[config.mk]
export PLATFORM = ihp-sg13g2
export DESIGN_NAME = param_universal_shift_register
export DESIGN_NICKNAME = d
export VERILOG_FILES = /design/src/rtl/usr_pkg.sv /design/src/rtl/usr_step_logic.sv /design/src/rtl/param_universal_shift_register.sv
export SDC_FILE = /design/constraint.sdc
export NUM_CORES = 1
export LEC_CHECK = 0
export BUFFER_PORTS_ARGS = -buffer_cell sg13g2_buf_4
export CORE_AREA = 18 18 84 87
export DETAILED_ROUTE_END_ITERATION = 10
export DIE_AREA = 0 0 102 105
export PLACE_DENSITY = 0.78
export SKIP_CTS_REPAIR_TIMING = 1
export SLEW_MARGIN = 20
export SYNTH_ARGS = -nofsm -noshare
export SYNTH_HDL_FRONTEND = slang
export SYNTH_SLANG_ARGS = --single-unit
[constraint.sdc]
create_clock -name clk -period 1.5 [get_ports clk]
set_clock_uncertainty 0.2 [all_clocks]
set_input_delay 0.3 -clock clk [delete_from_list [all_inputs] [get_ports clk]]
set_output_delay 0.3 -clock clk [all_outputs]
set_load 0.01 [all_outputs]
[src/rtl/usr_pkg.sv]
// Shared definitions for the universal shift register: mode encodings,
// FSM state type and a mode classification helper.
package usr_pkg;

  localparam logic [2:0] MODE_HOLD  = 3'b000;
  localparam logic [2:0] MODE_SHL   = 3'b001;
  localparam logic [2:0] MODE_SHR   = 3'b010;
  localparam logic [2:0] MODE_ASR   = 3'b011;
  localparam logic [2:0] MODE_ROL   = 3'b100;
  localparam logic [2:0] MODE_ROR   = 3'b101;
  localparam logic [2:0] MODE_LOAD  = 3'b110;
  localparam logic [2:0] MODE_CLEAR = 3'b111;

  typedef enum logic {
    ST_IDLE  = 1'b0,
    ST_BURST = 1'b1
  } usr_state_t;

  // Shift and rotate modes are the only ones that can be repeated as a burst.
  function automatic logic is_shift_mode(input logic [2:0] m);
    return (m >= MODE_SHL) && (m <= MODE_ROR);
  endfunction

endpackage

[src/rtl/usr_step_logic.sv]
// Combinational next-value computation for one step of the shift register.
module usr_step_logic
  import usr_pkg::*;
#(
  parameter int WIDTH = 8
) (
  input  logic [2:0]       mode,
  input  logic [WIDTH-1:0] r,
  input  logic             serial_in_left,
  input  logic             serial_in_right,
  input  logic [WIDTH-1:0] parallel_in,
  output logic [WIDTH-1:0] next_r
);

  always_comb begin
    next_r = r;
    case (mode)
      MODE_SHL:   next_r = {r[WIDTH-2:0], serial_in_right};
      MODE_SHR:   next_r = {serial_in_left, r[WIDTH-1:1]};
      MODE_ASR:   next_r = {r[WIDTH-1], r[WIDTH-1:1]};
      MODE_ROL:   next_r = {r[WIDTH-2:0], r[WIDTH-1]};
      MODE_ROR:   next_r = {r[0], r[WIDTH-1:1]};
      MODE_LOAD:  next_r = parallel_in;
      MODE_CLEAR: next_r = '0;
      default:    next_r = r;
    endcase
  end

endmodule

[src/rtl/param_universal_shift_register.sv]
// Universal shift register with single-step operation and a start-triggered
// burst engine that repeats one shift/rotate mode for burst_len enabled cycles.
module param_universal_shift_register
  import usr_pkg::*;
#(
  parameter int WIDTH = 8,
  parameter int CNT_W = $clog2(WIDTH + 1)
) (
  input  logic             clk,
  input  logic             reset_n,
  input  logic             en,
  input  logic [2:0]       mode,
  input  logic             serial_in_left,
  input  logic             serial_in_right,
  input  logic [WIDTH-1:0] parallel_in,
  input  logic             start,
  input  logic [CNT_W-1:0] burst_len,
  output logic [WIDTH-1:0] parallel_out,
  output logic             serial_out_left,
  output logic             serial_out_right,
  output logic             busy,
  output logic             done,
  output usr_state_t       fsm_state
);

  // Command handshake: start is taken only on an enabled edge while busy=0;
  // busy stays high until the last burst step, and done pulses for exactly
  // one cycle alongside the final register value of every accepted start.

  logic [WIDTH-1:0] r;
  logic [WIDTH-1:0] next_r;
  logic [CNT_W-1:0] remaining;
  logic [2:0]       latched_mode;
  logic [2:0]       step_mode;
  usr_state_t       state;

  assign step_mode = (state == ST_BURST) ? latched_mode : mode;

  usr_step_logic #(.WIDTH(WIDTH)) u_step (
    .mode            (step_mode),
    .r               (r),
    .serial_in_left  (serial_in_left),
    .serial_in_right (serial_in_right),
    .parallel_in     (parallel_in),
    .next_r          (next_r)
  );

  always_ff @(posedge clk or negedge reset_n) begin
    if (!reset_n) begin
      r            <= '0;
      remaining    <= '0;
      latched_mode <= MODE_HOLD;
      state        <= ST_IDLE;
      busy         <= 1'b0;
      done         <= 1'b0;
    end else begin
      done <= 1'b0;
      if (en) begin
        case (state)
          ST_IDLE: begin
            if (!start) begin
              r <= next_r;
            end else if (is_shift_mode(mode)) begin
              // A zero-length burst performs no step but still completes.
              if (burst_len == '0) begin
                done <= 1'b1;
              end else begin
                r            <= next_r;
                latched_mode <= mode;
                if (burst_len == CNT_W'(1)) begin
                  done <= 1'b1;
                end else begin
                  state     <= ST_BURST;
                  busy      <= 1'b1;
                  remaining <= burst_len - CNT_W'(1);
                end
              end
            end else begin
              r    <= next_r;
              done <= 1'b1;
            end
          end
          ST_BURST: begin
            r         <= next_r;
            remaining <= remaining - CNT_W'(1);
            if (remaining == CNT_W'(1)) begin
              state <= ST_IDLE;
              busy  <= 1'b0;
              done  <= 1'b1;
            end
          end
          default: state <= ST_IDLE;
        endcase
      end
    end
  end

  assign parallel_out     = r;
  assign serial_out_left  = r[WIDTH-1];
  assign serial_out_right = r[0];
  assign fsm_state        = state;

endmodule

Yosys cells after proc, flatten, opt, wreduce, memory -nomap -nowiden. Cells that the tools add are included.

Register bits after elaboration: 18. Output and inout bits: 13. Word-level logic and storage cells: 63. Input port bits: 21.

Bitwise logic cells: 2. $add $sub $neg: 2. Multiplexer cells: 30. Equal/unequal tests: 15. Reductions and logical operators: 6. Order comparisons: 2.

Operators with widths (number): 8-bit one-hot mux with 7 select lines (1); 8-bit 2-to-1 mux (3); 1-bit 2-to-1 mux (16); 4-bit 2-to-1 mux (4); 8-bit one-hot mux with 2 select lines (1); 3-bit equality test (second input constant) (4); 5-bit AND reduction (2); 4-bit by 1-bit equality test with 1-bit output (second input constant) (2); 2-bit != test (second input constant) (4); 4-bit one-hot mux with 2 select lines (1); 4-bit by 1-bit subtractor with 4-bit output (second input constant) (2); 3-bit by 2-bit equality test with 1-bit output (second input constant) (2); 1-bit one-hot mux with 2 select lines (3); 6-bit AND reduction (1); 4-bit zero test (1); 4-bit != test (second input constant) (1); 3-bit by 1-bit equality test with 1-bit output (second input constant) (1); 3-bit by 1-bit greater-or-equal comparator with 1-bit output (second input constant) (1); 3-bit <= comparator (second input constant) (1); 3-bit 2-to-1 mux (1); 2-bit by 1-bit != test with 1-bit output (second input constant) (1); 1-bit NOT (2); 2-bit AND reduction (1); 1-bit logical AND (1).

Longest topological paths before layout. Gate-level depths: netlist of the first run.

Depth after elaboration: 7. Depth in mapped cells: 8. Depth with buffers taken out: 5.

Hierarchy. Synthesis of the first run repeated with hierarchy kept, for this count alone.

Cells, all modules: 159. Area, all modules: 2499.9 um^2.

By module, submodules not included: param_universal_shift_register (times used 1, area each 1783.4 um^2, sequential area each 881.8 um^2, cells each 94); usr_step_logic (times used 1, area each 716.5 um^2, sequential area each 0.0 um^2, cells each 65).

Worst setup path before layout of the first run. No wires, ideal clock.

Kind: register to register. From: register state (netlist: fsm_state). To: register r[6] (netlist: parallel_out[6]). Path buffers: 3. Arrival: 983 ps. Stages on the path, launching flop included: 8. Data required time: 1178 ps. Setup time: 122 ps. Setup slack: 195 ps. Cell sequence: dfrbpq_1 buf_8 mux2_2 buf_8 nor3_1 or2_1 buf_8 mux2_1.

Word-level cells in the longest chain between the ends: 7. Elaborated cells on any way between the ends: 16. Those cells by class: eq/ne: 8; mux: 6; bitwise: 1; reduce/logical: 1.

RTL lines: start: declaration (RTL line param_universal_shift_register.sv:35) `usr_state_t state;`; start signal: assignment (RTL line param_universal_shift_register.sv:53) `state <= ST_IDLE;`; start signal: assignment (RTL line param_universal_shift_register.sv:73) `state <= ST_BURST;`; start signal: assignment (RTL line param_universal_shift_register.sv:87) `state <= ST_IDLE;`; 3-bit 2-to-1 mux (RTL line param_universal_shift_register.sv:37) `assign step_mode = (state == ST_BURST) ? latched_mode : mode;`; 3-bit equality test (tied with other cells) (RTL line usr_step_logic.sv:17) `case (mode)`; 8-bit one-hot mux with 7 select lines (RTL line usr_step_logic.sv:17); 8-bit 2-to-1 mux (RTL line param_universal_shift_register.sv:65) `if (burst_len == '0) begin`; 8-bit 2-to-1 mux (RTL line param_universal_shift_register.sv:63) `end else if (is_shift_mode(mode)) begin`; 8-bit 2-to-1 mux (RTL line param_universal_shift_register.sv:61) `if (!start) begin`; 8-bit one-hot mux with 2 select lines (RTL line param_universal_shift_register.sv:59) `case (state)`; end signal: assignment (RTL line param_universal_shift_register.sv:62) `r <= next_r;`; end signal: assignment (RTL line param_universal_shift_register.sv:68) `r <= next_r;`; end signal: assignment (RTL line param_universal_shift_register.sv:79) `r <= next_r;`; end: declaration (RTL line param_universal_shift_register.sv:30) `logic [WIDTH-1:0] r;`.

Several ways; a longest one is shown, not always the timed one. The select of a mux whose other input is x is not followed. A chain may end at the register's enable or synchronous reset.

Worst setup path in the final report of the first run.
From: register state (netlist: fsm_state). To: register r[4] (netlist: parallel_out[4]).

The elaborated chain is that of the path after synthesis.

==> impl_metrics.env, run 1 <==
export IMPL_track_usage_pct=6.24
export IMPL_fillCellCount=250
export IMPL_drv_fanout=0
export IMPL_grt_pass1_vias=1212
export IMPL_critPathMaxFanout=7
export IMPL_power_density_nw_per_um2=891
export IMPL_synth_top_area_share_pct=39.7
export IMPL_core_area_um2=4470
export IMPL_ctsHtreeMaxLevel=2
export IMPL_wire_per_inst_um=23.8
export IMPL_grt_max_degree=9
export IMPL_synth_seq_cells=18
export IMPL_drt_iter0_drc=81
export IMPL_synth_cell_types=30
export IMPL_start_kind="flop"
export IMPL_crit_type="reg2reg"
export IMPL_setup_viol=0
export IMPL_multi_input_area_um2=1140
export IMPL_finalHoldViolations=0
export IMPL_via_per_inst=6.33
export IMPL_syn_inst=138
export IMPL_die_h_um=105
export IMPL_num_antenna_cells=0
export IMPL_drcViolationCount=0
export IMPL_vdd_drop_max_v=0.00399
export IMPL_hold_class="in2async"
export IMPL_crit_top_cell="mux2_1"
export IMPL_ys_seq_area_share_pct=39.7
export IMPL_antenna_found_initial=0
export IMPL_worst_path_buf_inv=2
export IMPL_final_layout_size_suffix_gt1_share_pct=26.1
export IMPL_dieWidth_um=102
export IMPL_cts_sinks=18
export IMPL_final_util_pct=61.2
export IMPL_place_inst=177
export IMPL_seqCellArea_um2=884
export IMPL_gr_total_overflow=0
export IMPL_yosysWarnings=1
export IMPL_crit_chain="mux2_1, buf_2, buf_1, nor2_1, a221oi_1, mux2_1"
export IMPL_cts_path_max_buffers=2
export IMPL_crit_arrival_ns=1.24
export IMPL_start_util_pct=49.6
export IMPL_cpPeakStageDelay_ns=0.23
export IMPL_nets=205
export IMPL_syn_area_um2=2220
export IMPL_place_gp_congestion=0.538
export IMPL_synth_nets=159
export IMPL_p_leak_nw=123
export IMPL_hpwl_um=3570
export IMPL_ios=34
export IMPL_synthTopCellsByArea="dfrbpq_1, mux2_1, o21ai_1"
export IMPL_final_cell_mix="buf_4, dfrbpq_1, o21ai_1, mux2_1, inv_1"
export IMPL_totalWireLength_um=4380
export IMPL_timing_final_crit_share_pct=90.5
export IMPL_numCtsBuffers=5
export IMPL_first_pass_iters=4
export IMPL_port_buffers=33
export IMPL_crit_required_ns=1.38
export IMPL_cts_root_buf="buf_2"
export IMPL_clkTransAtPathRegs_ns=0.06
export IMPL_avgSynthCellArea_um2=16.1
export IMPL_final_common_cell="buf_4"
export IMPL_via_count=1165
export IMPL_rows=18
export IMPL_maxSlewViolCount=0
export IMPL_endpoint_kind="flop"
export IMPL_r2r_slack_ns=0.14
export IMPL_status="complete, no violations"
export IMPL_worst_pin_slew_ns=0.286
export IMPL_critical_path_top_delay_family="multiplexers"
export IMPL_fmax_ghz=0.737
export IMPL_ant_nets=0
export IMPL_grt_pass1_wl_um=7330
export IMPL_drv_cap=0
export IMPL_syn2layout_area_growth_pct=23.2
export IMPL_clk_latency_ns=0.19
export IMPL_tritoncts="built"
export IMPL_rsz0062_at_grt="no"
export IMPL_fin_cells=184
export IMPL_maxSlewHeadroom_pct=88.6
export IMPL_die_area_um2=10700
export IMPL_finalSetupTns_ns=0
export IMPL_slowest_stage="dfrbpq_2"
export IMPL_fin_crit_ns=1.36
export IMPL_nWellTaps=0
export IMPL_synth_top_area_cell="dfrbpq_1"
==> flip-flops by register name, summed over array words and instances, names as in the netlist <==
signal / cells
busy: 1
remaining: 4
latched_mode: 3
parallel_out: 8
fsm_state: 1
done: 1
==> report_power, final <==
part | switching [W] | internal (W) | total, W
registers | 0.000153 | 0.000965 | 0.00112
clock network | 0.000109 | 0.0000703 | 0.000180
logic | 0.000533 | 0.000607 | 0.00114
total | 0.000795 | 0.00164 | 0.00244
==> cell families (layout without fill, tap and decap cells) <==
group | Yosys count | in the layout | synth area share, %
simple gates | 44 | 44 | 19.1
compound gates | 36 | 36 | 16.6
buf+inv | 21 | 67 | 9.23
flops | 18 | 18 | 39.7
mux | 17 | 17 | 14.1
xor+xnor | 2 | 2 | 1.31
==> synthesized netlist by cell type <==
cell type	count
nor4_2	1
nor3_2	1
buf_1	3
o21ai_1	16
inv_1	12
buf_4	1
nand3b_1	1
mux2_1	15
buf_2	1
nor2_1	6
and2_1	1
nor2b_1	6
nand2b_1	1
and4_1	2
xnor2_1	2
and3_1	1
dfrbpq_1	18
nand3_1	3
a21oi_2	1
mux2_2	2
buf_8	4
a221oi_1	4
nor4_1	2
or2_1	2
a22oi_1	8
nand4_1	1
nor3_1	9
nor2b_2	1
a21oi_1	7
nand2_1	6
==> layout make-up <==
class / count / share of cell area [%]
inverters: 12 / 2.39
repair buffers: 48 / 21.6
clock inverters: 2 / 0.398
multi-input cells: 99 / 41.6
clock buffers: 5 / 1.66
flip-flops and latches: 18 / 32.3
==> final timing paths <==
path                                    to  cells after the start       from
max reg2reg                parallel_out[4]                      6  fsm_state
min in group clk           latched_mode[1]                      2    mode[1]
min                        parallel_out[7]                      1    reset_n
min reg2reg                           busy                      2       busy
max                        parallel_out[4]                      6  fsm_state
max in group asynchronous  parallel_out[3]                      2    reset_n
==> stage by stage <==
step	worst slack, ns	power [W]	hold WS [ns]	area (um^2)
CTS	0.0915	0.00243	0.106	2730
detailed placement	0.00718	0.00225	0.0978	2670
finish	0.143	0.00244	0.113	2740
floorplan	0.195	0.00198	0.0830	2220
global route	0.0532	0.00261	0.0879	2740
global placement	0.0589	0.00221	0.0848	2670
==> metal layers <==
| metal | track usage (%) | wire length, um | vias up |
|---|---|---|---|
| Metal3 | 9.49 | 2050 | 28 |
| Metal5 | 0 | 6 | - |
| Metal2 | 16.6 | 2200 | 531 |
| Metal1 | - | - | 604 |
| Metal4 | 0 | 116 | 2 |
==> worst reg2reg max path, stage by stage, from the launching register on <==
cell and delay, ns:
dfrbpq_2 0.23, mux2_1 0.19, buf_2 0.14, buf_1 0.14, nor2_1 0.06, a221oi_1 0.14, mux2_1 0.13
Power figures use the tool's default switching activity.
==> inputs of run 2 (changes only) <==
- PLACE_DENSITY: 0.78 -> 0.88
==> run 2 against run 1 <==
  * Via count down 0.52%
  * Combinational power is 4% higher
  * Sequential cell count did not move
  * Design area stayed put
  * Critical path depth shrank 2
  * Die area unchanged
  * Global-route usage is 0.22 points higher
  * Clock power down 4%
  * First-iteration DRC count is 16% higher
  * Worst setup slack worse by 0.056 ns
  * Wire length grew 5.2%
  * Utilization unchanged
==> impl_metrics.env, run 2 (synthesis results as in run 1) <==
export IMPL_port_buffers=33
export IMPL_power_density_nw_per_um2=903
export IMPL_slowest_stage="dfrbpq_1"
export IMPL_antenna_found_initial=0
export IMPL_critical_path_top_delay_family="multiplexers"
export IMPL_wire_per_inst_um=25.3
export IMPL_cpPeakStageDelay_ns=0.29
export IMPL_cts_sinks=18
export IMPL_gr_total_overflow=0
export IMPL_crit_chain="mux2_2, nor3_1, or2_1, mux2_1"
export IMPL_drv_fanout=0
export IMPL_rsz0062_at_grt="no"
export IMPL_fin_crit_ns=1.41
export IMPL_start_kind="flop"
export IMPL_drv_cap=0
export IMPL_r2r_slack_ns=0.09
export IMPL_cts_root_buf="buf_2"
export IMPL_power_w=0.00247
export IMPL_p_leak_nw=125
export IMPL_stdcell_area_um2=2740
export IMPL_start_util_pct=49.6
export IMPL_numCtsBuffers=5
export IMPL_num_antenna_cells=0
export IMPL_setup_viol=0
export IMPL_clkTransAtPathRegs_ns=0.05
export IMPL_via_per_inst=6.37
export IMPL_clk_latency_ns=0.19
export IMPL_die_area_um2=10700
export IMPL_worst_pin_slew_ns=0.311
export IMPL_rows=18
export IMPL_ctsHtreeMaxLevel=2
export IMPL_finalSetupTns_ns=0
export IMPL_ios=34
export IMPL_ant_nets=0
export IMPL_crit_type="reg2reg"
export IMPL_hpwl_um=3810
export IMPL_track_usage_pct=6.46
export IMPL_finalHoldViolations=0
export IMPL_worst_path_buf_inv=0
export IMPL_largest_reg_flops=8
export IMPL_timing_final_crit_share_pct=94.2
export IMPL_hold_class="in2reg"
export IMPL_nets=203
export IMPL_critPathMaxFanout=7
export IMPL_fmax_ghz=0.708
export IMPL_drt_iter0_drc=94
export IMPL_final_common_cell="buf_4"
export IMPL_maxSlewHeadroom_pct=87.6
export IMPL_vdd_drop_max_v=0.00615
export IMPL_drcViolationCount=0
export IMPL_core_area_um2=4470
export IMPL_top_usage_layer="Metal2"
export IMPL_dieWidth_um=102
export IMPL_place_gp_congestion=0.543
export IMPL_tritoncts="built"
export IMPL_grt_max_degree=9
export IMPL_endpoint_kind="flop"
export IMPL_dpl_cell_area_um2=2670
export IMPL_totalWireLength_um=4600
export IMPL_maxSlewViolCount=0
export IMPL_grt_pass1_wl_um=7560
export IMPL_final_cell_mix="buf_4, dfrbpq_1, o21ai_1, inv_1, mux2_1"
export IMPL_crit_required_ns=1.37
export IMPL_place_inst=175
export IMPL_nWellTaps=0
export IMPL_metal3_usage_pct=9.49
export IMPL_die_h_um=105
export IMPL_via_count=1159
export IMPL_grt_use_metal4_pct=0.425
export IMPL_crit_arrival_ns=1.29
export IMPL_fin_cells=182
export IMPL_status="complete, no violations"
export IMPL_grt_pass1_vias=1142
export IMPL_cts_path_max_buffers=2
export IMPL_final_layout_size_suffix_gt1_share_pct=26.4
export IMPL_metal2_usage_pct=17.2
export IMPL_syn2layout_area_growth_pct=23.2
export IMPL_first_pass_iters=4
==> run 2: changes by cell type in the layout (fill, tap and decap cells not counted), sizes merged <==
cell,delta
buf,-2
==> run 2: stage by stage <==
stage / worst slack [ns] / hold WS, ns / utilization, %
after detailed placement: 0.00938 / 0.0927 / 59.7
final: 0.0870 / 0.0776 / 61.2
after global placement: 0.0584 / 0.0848 / 59.7
after CTS: 0.0643 / 0.0696 / 61.0
after floorplan: 0.195 / 0.0830 / -
after global routing: 0.0299 / 0.0613 / 61.2
==> run 2: tightest hold or removal path: stages <==
cell and delay, ns:
buf_4 0.07, o21ai_1 0.04, inv_1 0.03
==> run 2: final timing paths <==
| check | startpoint | endpoint | cells past startpoint |
|---|---|---|---|
| max in group asynchronous | reset_n | parallel_out[1] | 2 |
| min in group asynchronous | reset_n | parallel_out[7] | 1 |
| hold / removal | en | done | 3 |
| setup reg to reg | fsm_state | parallel_out[1] | 4 |
| hold reg to reg | busy | busy | 2 |
| setup / recovery | fsm_state | parallel_out[1] | 4 |
==> run 2: routing by layer <==
layer | routed length (um) | share of wire [%]
Metal5 | 0 | 0
Metal3 | 1990 | 43
Metal4 | 280 | 6.1
Metal2 | 2330 | 51
==> run 2: report_power, final <==
part           total, W  switching (W)  internal [W]
registers       0.00112       0.000156      0.000962
logic           0.00118       0.000547      0.000631
clock network  0.000173       0.000103     0.0000701
total           0.00247       0.000806       0.00166
==> run 2: final cells by class <==
| cell class | count | area (um^2) |
|---|---|---|
| Clock buffer | 5 | 45.4 |
| Timing Repair Buffer | 46 | 591 |
| Multi-Input combinational cell | 99 | 1140 |
| Fill cell | 252 | 1740 |
| Sequential cell | 18 | 882 |
| Inverter | 12 | 65.3 |
| Clock inverter | 2 | 10.9 |
